## config.mk

```make
export PLATFORM = asap7
export DESIGN_NAME = btn_conditioner
export DESIGN_NICKNAME = d
export VERILOG_FILES = /design/src/rtl/btn_pkg.sv /design/src/rtl/btn_channel.sv /design/src/rtl/btn_conditioner.sv
export SDC_FILE = /design/constraint.sdc
export NUM_CORES = 1
export LEC_CHECK = 0
export CORE_ASPECT_RATIO = 1.4
export CORE_MARGIN = 1
export CORE_UTILIZATION = 40
export CORNER = TC
export DETAILED_ROUTE_END_ITERATION = 8
export DONT_BUFFER_PORTS = 1
export HOLD_SLACK_MARGIN = 3.0
export PLACE_DENSITY_LB_ADDON = 0.05
export SLEW_MARGIN = 10
export SYNTH_ARGS = -nofsm -noshare
export SYNTH_HDL_FRONTEND = slang
export SYNTH_SLANG_ARGS = --single-unit
export TNS_END_PERCENT = 5
```

## constraint.sdc

```tcl
# times in ps, capacitances in fF
create_clock -name clk -period 305 [get_ports clk]
set_input_delay 0 -clock clk [delete_from_list [all_inputs] [get_ports clk]]
set_output_delay 0 -clock clk [all_outputs]
set_load 1 [all_outputs]
```

## src/rtl/btn_pkg.sv

```systemverilog
// Shared types and constants for the button conditioner: channel FSM states
// and the bit positions of the four player buttons.
package btn_pkg;

    localparam int BTN_W         = 4;
    localparam int BTN_LEFT_X    = 0;
    localparam int BTN_RIGHT_X   = 1;
    localparam int BTN_LEFT_AIM  = 2;
    localparam int BTN_RIGHT_AIM = 3;

    typedef enum logic [1:0] {
        ST_IDLE   = 2'd0,
        ST_DELAY  = 2'd1,
        ST_REPEAT = 2'd2,
        ST_HELD   = 2'd3
    } chan_state_e;

    // Both buttons of a left/right pair held at once: the request is contradictory.
    function automatic logic pair_clash(input logic lo_level, input logic hi_level);
        return lo_level & hi_level;
    endfunction

endpackage

```

## src/rtl/btn_channel.sv

```systemverilog
// One button channel: two-flop synchroniser, debouncer and press/repeat FSM.
// Hold-to-repeat is built when BTN_AUTOREPEAT_EN is defined; otherwise press-only.
module btn_channel
    import btn_pkg::*;
#(
    parameter int DEBOUNCE_CYCLES = 16,
    parameter int REPEAT_DELAY    = 64,
    parameter int REPEAT_PERIOD   = 16
) (
    input  logic clk,
    input  logic reset,
    input  logic raw_in,
    output logic level,
    output logic pulse
);

    localparam int DB_W = $clog2(DEBOUNCE_CYCLES + 1);
    localparam logic [DB_W-1:0] DB_LAST = DB_W'(DEBOUNCE_CYCLES - 1);

    logic [1:0]      sync_q, sync_d;
    logic [DB_W-1:0] db_cnt_q, db_cnt_d;
    logic            level_q, level_d;
    chan_state_e     state_q, state_d;

    always_comb begin
        sync_d = {sync_q[0], raw_in};
    end

    // The level flips on the edge the mismatch count would reach DEBOUNCE_CYCLES.
    always_comb begin
        db_cnt_d = '0;
        level_d  = level_q;
        if (sync_q[1] != level_q) begin
            if (db_cnt_q == DB_LAST) begin
                level_d = sync_q[1];
            end else begin
                db_cnt_d = db_cnt_q + 1'b1;
            end
        end
    end

    always_ff @(posedge clk or negedge reset) begin
        if (!reset) begin
            sync_q   <= '0;
            db_cnt_q <= '0;
            level_q  <= 1'b0;
            state_q  <= ST_IDLE;
        end else begin
            sync_q   <= sync_d;
            db_cnt_q <= db_cnt_d;
            level_q  <= level_d;
            state_q  <= state_d;
        end
    end

`ifdef BTN_AUTOREPEAT_EN
    localparam int DLY_W = $clog2(REPEAT_DELAY + 1);
    localparam int REP_W = $clog2(REPEAT_PERIOD + 1);
    localparam logic [DLY_W-1:0] DLY_LAST = DLY_W'(REPEAT_DELAY - 1);
    localparam logic [REP_W-1:0] REP_LAST = REP_W'(REPEAT_PERIOD - 1);

    logic [DLY_W-1:0] dly_cnt_q, dly_cnt_d;
    logic [REP_W-1:0] rep_cnt_q, rep_cnt_d;

    always_comb begin
        state_d   = state_q;
        pulse     = 1'b0;
        dly_cnt_d = '0;
        rep_cnt_d = '0;
        case (state_q)
            ST_IDLE: begin
                if (level_q) begin
                    state_d = ST_DELAY;
                    pulse   = 1'b1;
                end
            end
            ST_DELAY: begin
                if (!level_q) begin
                    state_d = ST_IDLE;
                end else if (dly_cnt_q == DLY_LAST) begin
                    state_d = ST_REPEAT;
                    pulse   = 1'b1;
                end else begin
                    dly_cnt_d = dly_cnt_q + 1'b1;
                end
            end
            ST_REPEAT: begin
                if (!level_q) begin
                    state_d = ST_IDLE;
                end else if (rep_cnt_q == REP_LAST) begin
                    pulse = 1'b1;
                end else begin
                    rep_cnt_d = rep_cnt_q + 1'b1;
                end
            end
            default: state_d = ST_IDLE;
        endcase
    end

    always_ff @(posedge clk or negedge reset) begin
        if (!reset) begin
            dly_cnt_q <= '0;
            rep_cnt_q <= '0;
        end else begin
            dly_cnt_q <= dly_cnt_d;
            rep_cnt_q <= rep_cnt_d;
        end
    end
`else
    always_comb begin
        state_d = state_q;
        pulse   = 1'b0;
        case (state_q)
            ST_IDLE: begin
                if (level_q) begin
                    state_d = ST_HELD;
                    pulse   = 1'b1;
                end
            end
            ST_HELD: begin
                if (!level_q) begin
                    state_d = ST_IDLE;
                end
            end
            default: state_d = ST_IDLE;
        endcase
    end
`endif

    assign level = level_q;

endmodule

```

## src/rtl/btn_conditioner.sv

```systemverilog
// Conditions four raw player buttons into one-cycle step pulses with left/right
// pair arbitration. Define BTN_AUTOREPEAT_EN to enable hold-to-repeat.
module btn_conditioner
    import btn_pkg::*;
#(
    parameter int DEBOUNCE_CYCLES = 16,
    parameter int REPEAT_DELAY    = 64,
    parameter int REPEAT_PERIOD   = 16
) (
    input  logic             clk,
    input  logic             reset,
    input  logic [BTN_W-1:0] btn_raw,
    output logic             left_x,
    output logic             right_x,
    output logic             left_aim,
    output logic             right_aim,
    output logic [BTN_W-1:0] btn_level
);

    logic [BTN_W-1:0] level_w;
    logic [BTN_W-1:0] pulse_w;
    logic [BTN_W-1:0] step_q, step_d;

    for (genvar g = 0; g < BTN_W; g++) begin : g_chan
        btn_channel #(
            .DEBOUNCE_CYCLES (DEBOUNCE_CYCLES),
            .REPEAT_DELAY    (REPEAT_DELAY),
            .REPEAT_PERIOD   (REPEAT_PERIOD)
        ) u_chan (
            .clk    (clk),
            .reset  (reset),
            .raw_in (btn_raw[g]),
            .level  (level_w[g]),
            .pulse  (pulse_w[g])
        );
    end

    // Channels keep their schedules during a clash; only the outputs are masked.
    always_comb begin
        step_d = pulse_w;
        if (pair_clash(level_w[BTN_LEFT_X], level_w[BTN_RIGHT_X])) begin
            step_d[BTN_LEFT_X]  = 1'b0;
            step_d[BTN_RIGHT_X] = 1'b0;
        end
        if (pair_clash(level_w[BTN_LEFT_AIM], level_w[BTN_RIGHT_AIM])) begin
            step_d[BTN_LEFT_AIM]  = 1'b0;
            step_d[BTN_RIGHT_AIM] = 1'b0;
        end
    end

    always_ff @(posedge clk or negedge reset) begin
        if (!reset) begin
            step_q <= '0;
        end else begin
            step_q <= step_d;
        end
    end

    assign left_x    = step_q[BTN_LEFT_X];
    assign right_x   = step_q[BTN_RIGHT_X];
    assign left_aim  = step_q[BTN_LEFT_AIM];
    assign right_aim = step_q[BTN_RIGHT_AIM];
    assign btn_level = level_w;

endmodule

```

# Yosys cells after proc, flatten, opt, wreduce, memory -nomap -nowiden
# Index checks and enable logic that the tools add are counted.
[word_totals]
regBits = 44
elab_cells = 85
[classes]
n_addsub = 4
n_eq_ne = 20
mux = 30
n_bitwise = 2
n_reduce_logical = 12
[ops]
columns = ["operator", "count"]
rows = [
  ["5-bit two-way mux", 8],
  ["5-bit by 1-bit adder with 5-bit output (second input constant)", 4],
  ["5-bit by 4-bit equality test with 1-bit output (second input constant)", 4],
  ["2-bit two-way mux", 10],
  ["2-bit case mux with 2 select lines", 4],
  ["2-bit AND reduction", 8],
  ["2-bit equality test (second input constant)", 4],
  ["2-bit zero test", 4],
  ["1-bit two-way mux", 8],
  ["2-bit by 1-bit != test with 1-bit output (second input constant)", 4],
  ["2-bit != test (second input constant)", 4],
  ["1-bit != test", 4],
  ["1-bit bitwise AND", 2],
]

# Logic depth before layout (Yosys ltp)
# Gate-level depths: netlist of run 1.
[logic_depth]
ltp_word = 3
ltp_mapped = 3
ltp_nobuf = 3

# Cells and area by module
# From an unflattened synthesis of run 1, not the netlist that was laid out.
[hier_totals]
hier_cells = 131
area_unflattened_um2 = 22.964
[by_module_without_submodules]
columns = ["mod", "instances", "cells_per_inst", "area_each_um2", "seq_area_each_um2"]
rows = [
  ["btn_channel", 4, 29, 5.176, 3.412],
  ["btn_conditioner", 1, 15, 2.260, 1.516],
]

# Worst setup path before layout of run 1
# OpenSTA, ideal clock, no wires.
[synth_timing]
path_type = "reg2reg"
from = "register g_chan[0].u_chan.db_cnt_q[0]"
to = "register g_chan[0].u_chan.level_q"
setup_time_ps = 24.0
arrival_time_ps = 162.5
required_ps = 281.0
slack_ps = 118.5
path_stages_with_launch = 4
n_path_buf = 0
cell_sequence = "DFFASRHQNx1 OR4x1 OA21x2 AOI21x1"
[synth_via]
elab_chain_cells = 2
[synth_rtl]
columns = ["element", "line_no", "rtl"]
rows = [
  ["start, declared", "btn_channel.sv:21", "logic [DB_W-1:0] db_cnt_q, db_cnt_d;"],
  ["start signal, assigned", "btn_channel.sv:50", "db_cnt_q <= db_cnt_d;"],
  ["5-bit by 4-bit equality test with 1-bit output", "btn_channel.sv:34", "if (db_cnt_q == DB_LAST) begin"],
  ["2-bit AND reduction (no source line)", "-", ""],
  ["end signal, assigned", "btn_channel.sv:51", "level_q <= level_d;"],
  ["end, declared", "btn_channel.sv:22", "logic level_q, level_d;"],
]
# No other way between the ends.
# A chain may end at the register's enable or synchronous reset.

# Worst setup path in the final report of run 1
# Same ends and word-level chain as after synthesis.

==> impl_results.md, run 1 <==
- Startpoint types: register
- Worst Path Arrival: 232 ps
- Final instance area: 28.2 µm²
- Avg Synthesized Cell Area: 0.180 µm²
- Levels on crit path: 3
- RSZ-0062 raised after global routing: false
- Port bufs: 0
- Total power: 0.213 mW
- Relative slew slack: 46.7%
- Initial detailed-routing violation count: 18
- Synth cell types: 14
- Chip Width: 8.35 µm
- # IOs: 14
- Worst Setup End Kind: register
- Status: completed
- Placer Congestion: 0.485
- Min Hold Slack: 5.94 ps
- Fmax: 5.08 GHz
- LEAKAGE: 15.5 nW
- Setup TNS: 0 ps
- Synthesis Warnings: 1
- P per Cell Area: 7550 mW/mm²
- CTS tree: done
- Critical path class: reg2reg
- Largest net degree at the start of global routing: 41
- Area of the multi-input gates: 6.18 µm²
- Final hold vios: 0
- Total wire length: 302 µm
- Fin util: 51.6%
- Tmin final: 197 ps
- Seq cells post-synth: 40
- CTS Root Buffer Type: BUFx2
- Core Footprint: 54.6 µm²
- Clock buffer count from CTS: 5
- Clock Tree Buf Depth: 2
- Drt wl/cell: 1.19 µm
- Max incr delay on CP: 81 ps
- Post-DP Area: 25.8 µm²
- Share of cells above drive strength 1: 26.3%
- Die area: 90.8 µm²
- Final Max Tran Viols: 0
- Vias in the first global route: 1255
- Via density: 4.83
- Number of gates resized after CTS: 0
- M3 wire len: 169 µm
- FF+latch area: 15.2 µm²
- First-pass GRT wire length: 519 µm
- CP startpoint: g_chan[0].u_chan.db_cnt_q[0]
- Critical path's slowest cell: DFFASRHQNx1
- Final setup violation count: 0
- Overflow after GRT: 0
- H-tree depth: 2
- Layout Nets: 196
- Fin crit share: 64.5%
- Antenna Nets Post-Route: 0
- CP Buf/Inv Count: 0
- DIE HEIGHT: 10.9 µm
- MaxCap Viol Count: 0
- Slew of the pin with the lowest slew margin: 170 ps
- Via count: 1226
- Initial Util: 41.3%
- GRT Overall Usage: 4.58%
- Ys flop type: DFFASRHQNx1
- Sink Count: 40
- Peak supply drop: 0.00181 V
- Row count: 32
- P&R area growth vs syn: 24.8%
- Most frequent cells after synthesis: 40 x DFFASRHQNx1, 20 x INVx1, 16 x AND3x1
- Reg clk slew, reported paths: 34 ps
- Count leader, synth: DFFASRHQNx1
- CP Cell Sequence: OR4x1 -> OA21x2 -> AOI21x1
- WP data required: 340 ps
- Area contributors post-synth: DFFASRHQNx1 67%, AND3x1 6.2%, XOR2x2 5.7%
- Worst-path fanout max: 5
- Cells after synthesis: 125
- Async S/R FF share, synth: 100%
- Yosys top cell by area: DFFASRHQNx1
- DRT Pass-1 Iters: 3
- Path type of the worst min-delay path: in2async
- Hpwl dp: 199 µm
- Fillers: 277
- M2 WL: 103 µm
- CP delay by family, top: flip-flops
- Register area share after synthesis: 67.2%
- Diode count: 0
- Post-synth top area share: 67.2%
- R2r worst-path depth: 3
- FF-to-FF Start: g_chan[0].u_chan.db_cnt_q[0]
- Skew final: 4.28 ps
- M4 Wirelength: 18 µm
- Post-Syn Area: 22.6 µm²
- Detailed-route DRC error count: 0
- Skew-Pair Late Insertion Delay: 52 ps
==> timing repair <==
action,4_1_cts,5_1_grt
hold buffers,23,0
setup buffers,0,0
endpoints found under the hold margin,44,0
==> path summary, 6_finish.rpt <==
path / endpoint / slack [ps]
max in group asynchronous: g_chan[3].u_chan.db_cnt_q[1] / 261
min in group clk: g_chan[2].u_chan.sync_q[0] / 11
max: g_chan[0].u_chan.level / 108
min reg2reg: g_chan[2].u_chan.sync_q[1] / 45
min: g_chan[1].u_chan.db_cnt_q[2] / 6
max reg2reg: g_chan[0].u_chan.level / 108
==> layout by cell type, fill, tap and decap left out <==
cell,synthesis,routed
BUFx2,4,29
DFFASRHQNx1,40,40
XOR2x2,8,8
NOR2x1,4,4
OR4x1,4,4
BUFx10,0,1
AOI21x1,4,4
OA21x2,4,4
INVx1,20,20
OR3x1,4,4
AND2x2,8,8
NAND2x1,4,4
AND3x1,16,16
OAI21x1,4,4
TIEHIx1,1,40
==> flip-flops by register name (all words and copies together), names as in the netlist <==
name / count
g_chan.u_chan.state_q: 4
g_chan.u_chan.level: 4
step_q: 4
g_chan.u_chan.sync_q: 8
g_chan.u_chan.db_cnt_q: 20
==> stage by stage <==
stage	std cells	setup slack, ps
final	254	108
after global routing	254	102
after CTS	254	107
after detailed placement	224	110
after global placement	224	114
after floorplan	164	119
==> cells by family (layout without fill, tap and decap cells) <==
logic type,after synthesis,count (layout),share of synthesized area (%)
DFF,40,40,67.2
and+or+nand+nor,40,40,15.8
buffers and inverters,24,50,5.17
AOI/OAI and AO/OA,12,12,5.95
xor gates and xnor gates,8,8,5.69
other,1,40,0.194
==> tightest hold or removal path: stages <==
cell	delay, ps
BUFx2	13
BUFx2	16
BUFx2	73
==> power breakdown <==
part           switching (mW)  total [mW]  leakage (nW)  internal [mW]
clock                  0.0460      0.0797         0.716         0.0337
sequential            0.00614       0.109          6.13          0.103
combinational          0.0115      0.0234          8.66         0.0119
total                  0.0637       0.213          15.5          0.149
==> layer usage <==
metal	GRT usage [%]	vias to the layer above	part of all wire, %
M7	0	-	0
M6	0	0	0
M5	1.88	0	3.3
M4	1.96	11	6.0
M3	9.96	44	56
M2	8.50	693	34
M1	-	478	-
==> cell type report <==
cell class	count	area share [%]
Sequential cell	40	53.9
Inverter	20	3.11
Tie cell	40	6.21
Clock buffer	7	2.28
Timing Repair Buffer	23	5.96
Multi-Input combinational cell	60	22.0
Tap cell	64	6.63
Note: power is estimated with default switching activity, not from simulation.
==> run 2: changes to the inputs <==
==> constraint.sdc (replaced) <==
# times in ps, capacitances in fF
create_clock -name clk -period 170 [get_ports clk]
set_input_delay 0 -clock clk [delete_from_list [all_inputs] [get_ports clk]]
set_output_delay 0 -clock clk [all_outputs]
set_load 1 [all_outputs]
==> run 2 against run 1 <==
Effect of this change:
- the flow now finishes with violations (negative setup slack)
- sequential power up 77%
- critical path type unchanged
- largest cell class unchanged
- highest routed layer unchanged
- fmax grew 8.3%
- non-clock buffer count up 26
- clock power increased by 39%
- sequential share of layout area fell by 3.7 points
==> impl_results.md, run 2 (synthesis gave the netlist of run 1 again) <==
- Status: complete, but fails checks
- Failing checks: negative setup slack
- Fillers: 284
- Antenna Nets Post-Route: 0
- Skew final: 4.21 ps
- CTS tree: done
- Min Hold Slack: 1.69 ps
- Switching Fraction: 31.6%
- Total power: 0.363 mW
- P_int: 0.248 mW
- First-pass GRT wire length: 572 µm
- Flip-flop count of the largest register after layout: 20
- Vias in the first global route: 1398
- Count of non-filler cells in the finished layout: 278
- Sink Count: 40
- Hpwl dp: 223 µm
- Area of the multi-input gates: 6.18 µm²
- Via density: 4.87
- Worst-path fanout max: 4
- Final setup violation count: 6
- RSZ-0062 raised after global routing: true
- Setup TNS: -37.3 ps
- Layout Nets: 222
- Row count: 32
- Reg clk slew, reported paths: 33 ps
- Worst Setup End Kind: register
- Path type of the worst min-delay path: in2async
- NetSw: 0.114 mW
- Fin crit share: 107%
- LEAKAGE: 19.7 nW
- Top flop regs: g_chan.u_chan.db_cnt_q (20), g_chan.u_chan.sync_q (8)
- Drt wl/cell: 1.20 µm
- Fmax: 5.50 GHz
- Critical path class: reg2reg
- Die area: 90.8 µm²
- Final hold vios: 0
- P&R area growth vs syn: 34.0%
- CTS Root Buffer Type: BUFx2
- P per Cell Area: 12000 mW/mm²
- Tmin final: 182 ps
- Startpoint types: register
- Port bufs: 0
- Largest net degree at the start of global routing: 41
- Diode count: 0
- Skew-Pair Late Insertion Delay: 52 ps
- MaxCap Viol Count: 0
- Combinational power share: 16.2%
- Fin worst setup slack: -11.7 ps
- Initial Util: 41.3%
- Relative slew slack: 43.8%
- FF+latch area: 15.2 µm²
- GRT Overall Usage: 5.05%
- Clk pwr share: 30.5%
- Overflow after GRT: 0
- Commonest non-fill, non-tap cells in the layout: 40 x DFFASRHQNx1, 40 x TIEHIx1, 28 x BUFx2
- Final Max Tran Viols: 0
- Detailed-route DRC error count: 0
- Share of cells above drive strength 1: 35.0%
- H-tree depth: 2
- Total wire length: 333 µm
- WP data required: 208 ps
- Cell total after placement: 245
- Via count: 1354
- Initial detailed-routing violation count: 12
- Core Footprint: 54.6 µm²
- Largest register by flop count: g_chan.u_chan.db_cnt_q
- # IOs: 14
- Slew of the pin with the lowest slew margin: 180 ps
- Worst Path Arrival: 220 ps
- Peak supply drop: 0.00297 V
- Chip Width: 8.35 µm
- DIE HEIGHT: 10.9 µm
- Clock Tree Buf Depth: 2
- DRT Pass-1 Iters: 2
- Sequential fraction of design power: 53.3%
- Placer Congestion: 0.495
- Clock buffer count from CTS: 5
-- run 2: changes by cell type in the layout (fill, tap and decap cells not counted) --
cell    previous run  this run
BUFx2             29        28
INVx1             20        19
BUFx3              0        25
BUFx10             1         0
INVx2              0         1
BUFx6f             0         1
-- run 2: path summary, 6_finish.rpt --
path,startpoint,endpoint,slack [ps],cells past startpoint
max,g_chan[0].u_chan.db_cnt_q[1],g_chan[0].u_chan.level,-12,3
min,reset,g_chan[0].u_chan.db_cnt_q[1],2,3
max reg2reg,g_chan[0].u_chan.db_cnt_q[1],g_chan[0].u_chan.level,-12,3
min reg2reg,g_chan[0].u_chan.sync_q[0],g_chan[0].u_chan.sync_q[1],45,1
max in group asynchronous,reset,step_q[2],120,3
min in group clk,btn_raw[3],g_chan[3].u_chan.sync_q[0],12,5
-- run 2: timing repair --
| item | 4_1_cts | 5_1_grt |
|---|---|---|
| hold endpoints to repair | 44 | 0 |
| gates resized for setup | 1 | 1 |
| hold buffers | 23 | 0 |
| endpoints found under the setup margin | 6 | 11 |
| setup buffers | 3 | 2 |
| pin swaps | 1 | 1 |
-- run 2: critical path, cell delays in order (launching register included) --
cell,delay (ps)
DFFASRHQNx1,80
OR4x1,48
OA21x2,28
AOI21x1,12
-- run 2: stage by stage --
stage | cell area, µm² | setup slack, ps | util (%)
finish | 30.2 | -11.7 | 55.4
floorplan | 24.3 | -15.2 | -
global placement | 27.7 | -12.9 | 50.7
global route | 30.2 | -19.3 | 55.4
CTS | 30.0 | -11.8 | 55.0
detailed placement | 27.7 | -17.6 | 50.7
-- run 2: area by class of cell --
cell class / count / share of cell area (%)
Sequential cell: 40 / 50.2
Multi-Input combinational cell: 60 / 20.5
Timing Repair Buffer: 49 / 13.3
Inverter: 20 / 2.94
Clock buffer: 5 / 1.21
Tap cell: 64 / 6.17
Tie cell: 40 / 5.79
-- run 2: layer usage --
metal | vias up | global-route usage, % | wire length (µm)
M7 | - | 0 | 0
M6 | 0 | 0 | 0
M5 | 0 | 1.84 | 11
M4 | 14 | 2.24 | 13
M3 | 30 | 12.0 | 196
M2 | 782 | 8.28 | 111
M1 | 528 | - | -
-- run 2: power groups by stage --
| stage | logic, mW | clock network, mW | registers [mW] |
|---|---|---|---|
| 2_1_floorplan | 0.0264 | 0 | 0.201 |
| 3_3_place_gp | 0.0397 | 0 | 0.199 |
| 3_5_place_dp | 0.0398 | 0 | 0.200 |
| 4_1_cts | 0.0569 | 0.113 | 0.193 |
| 5_1_grt | 0.0619 | 0.119 | 0.194 |
| 6_report | 0.0587 | 0.111 | 0.193 |
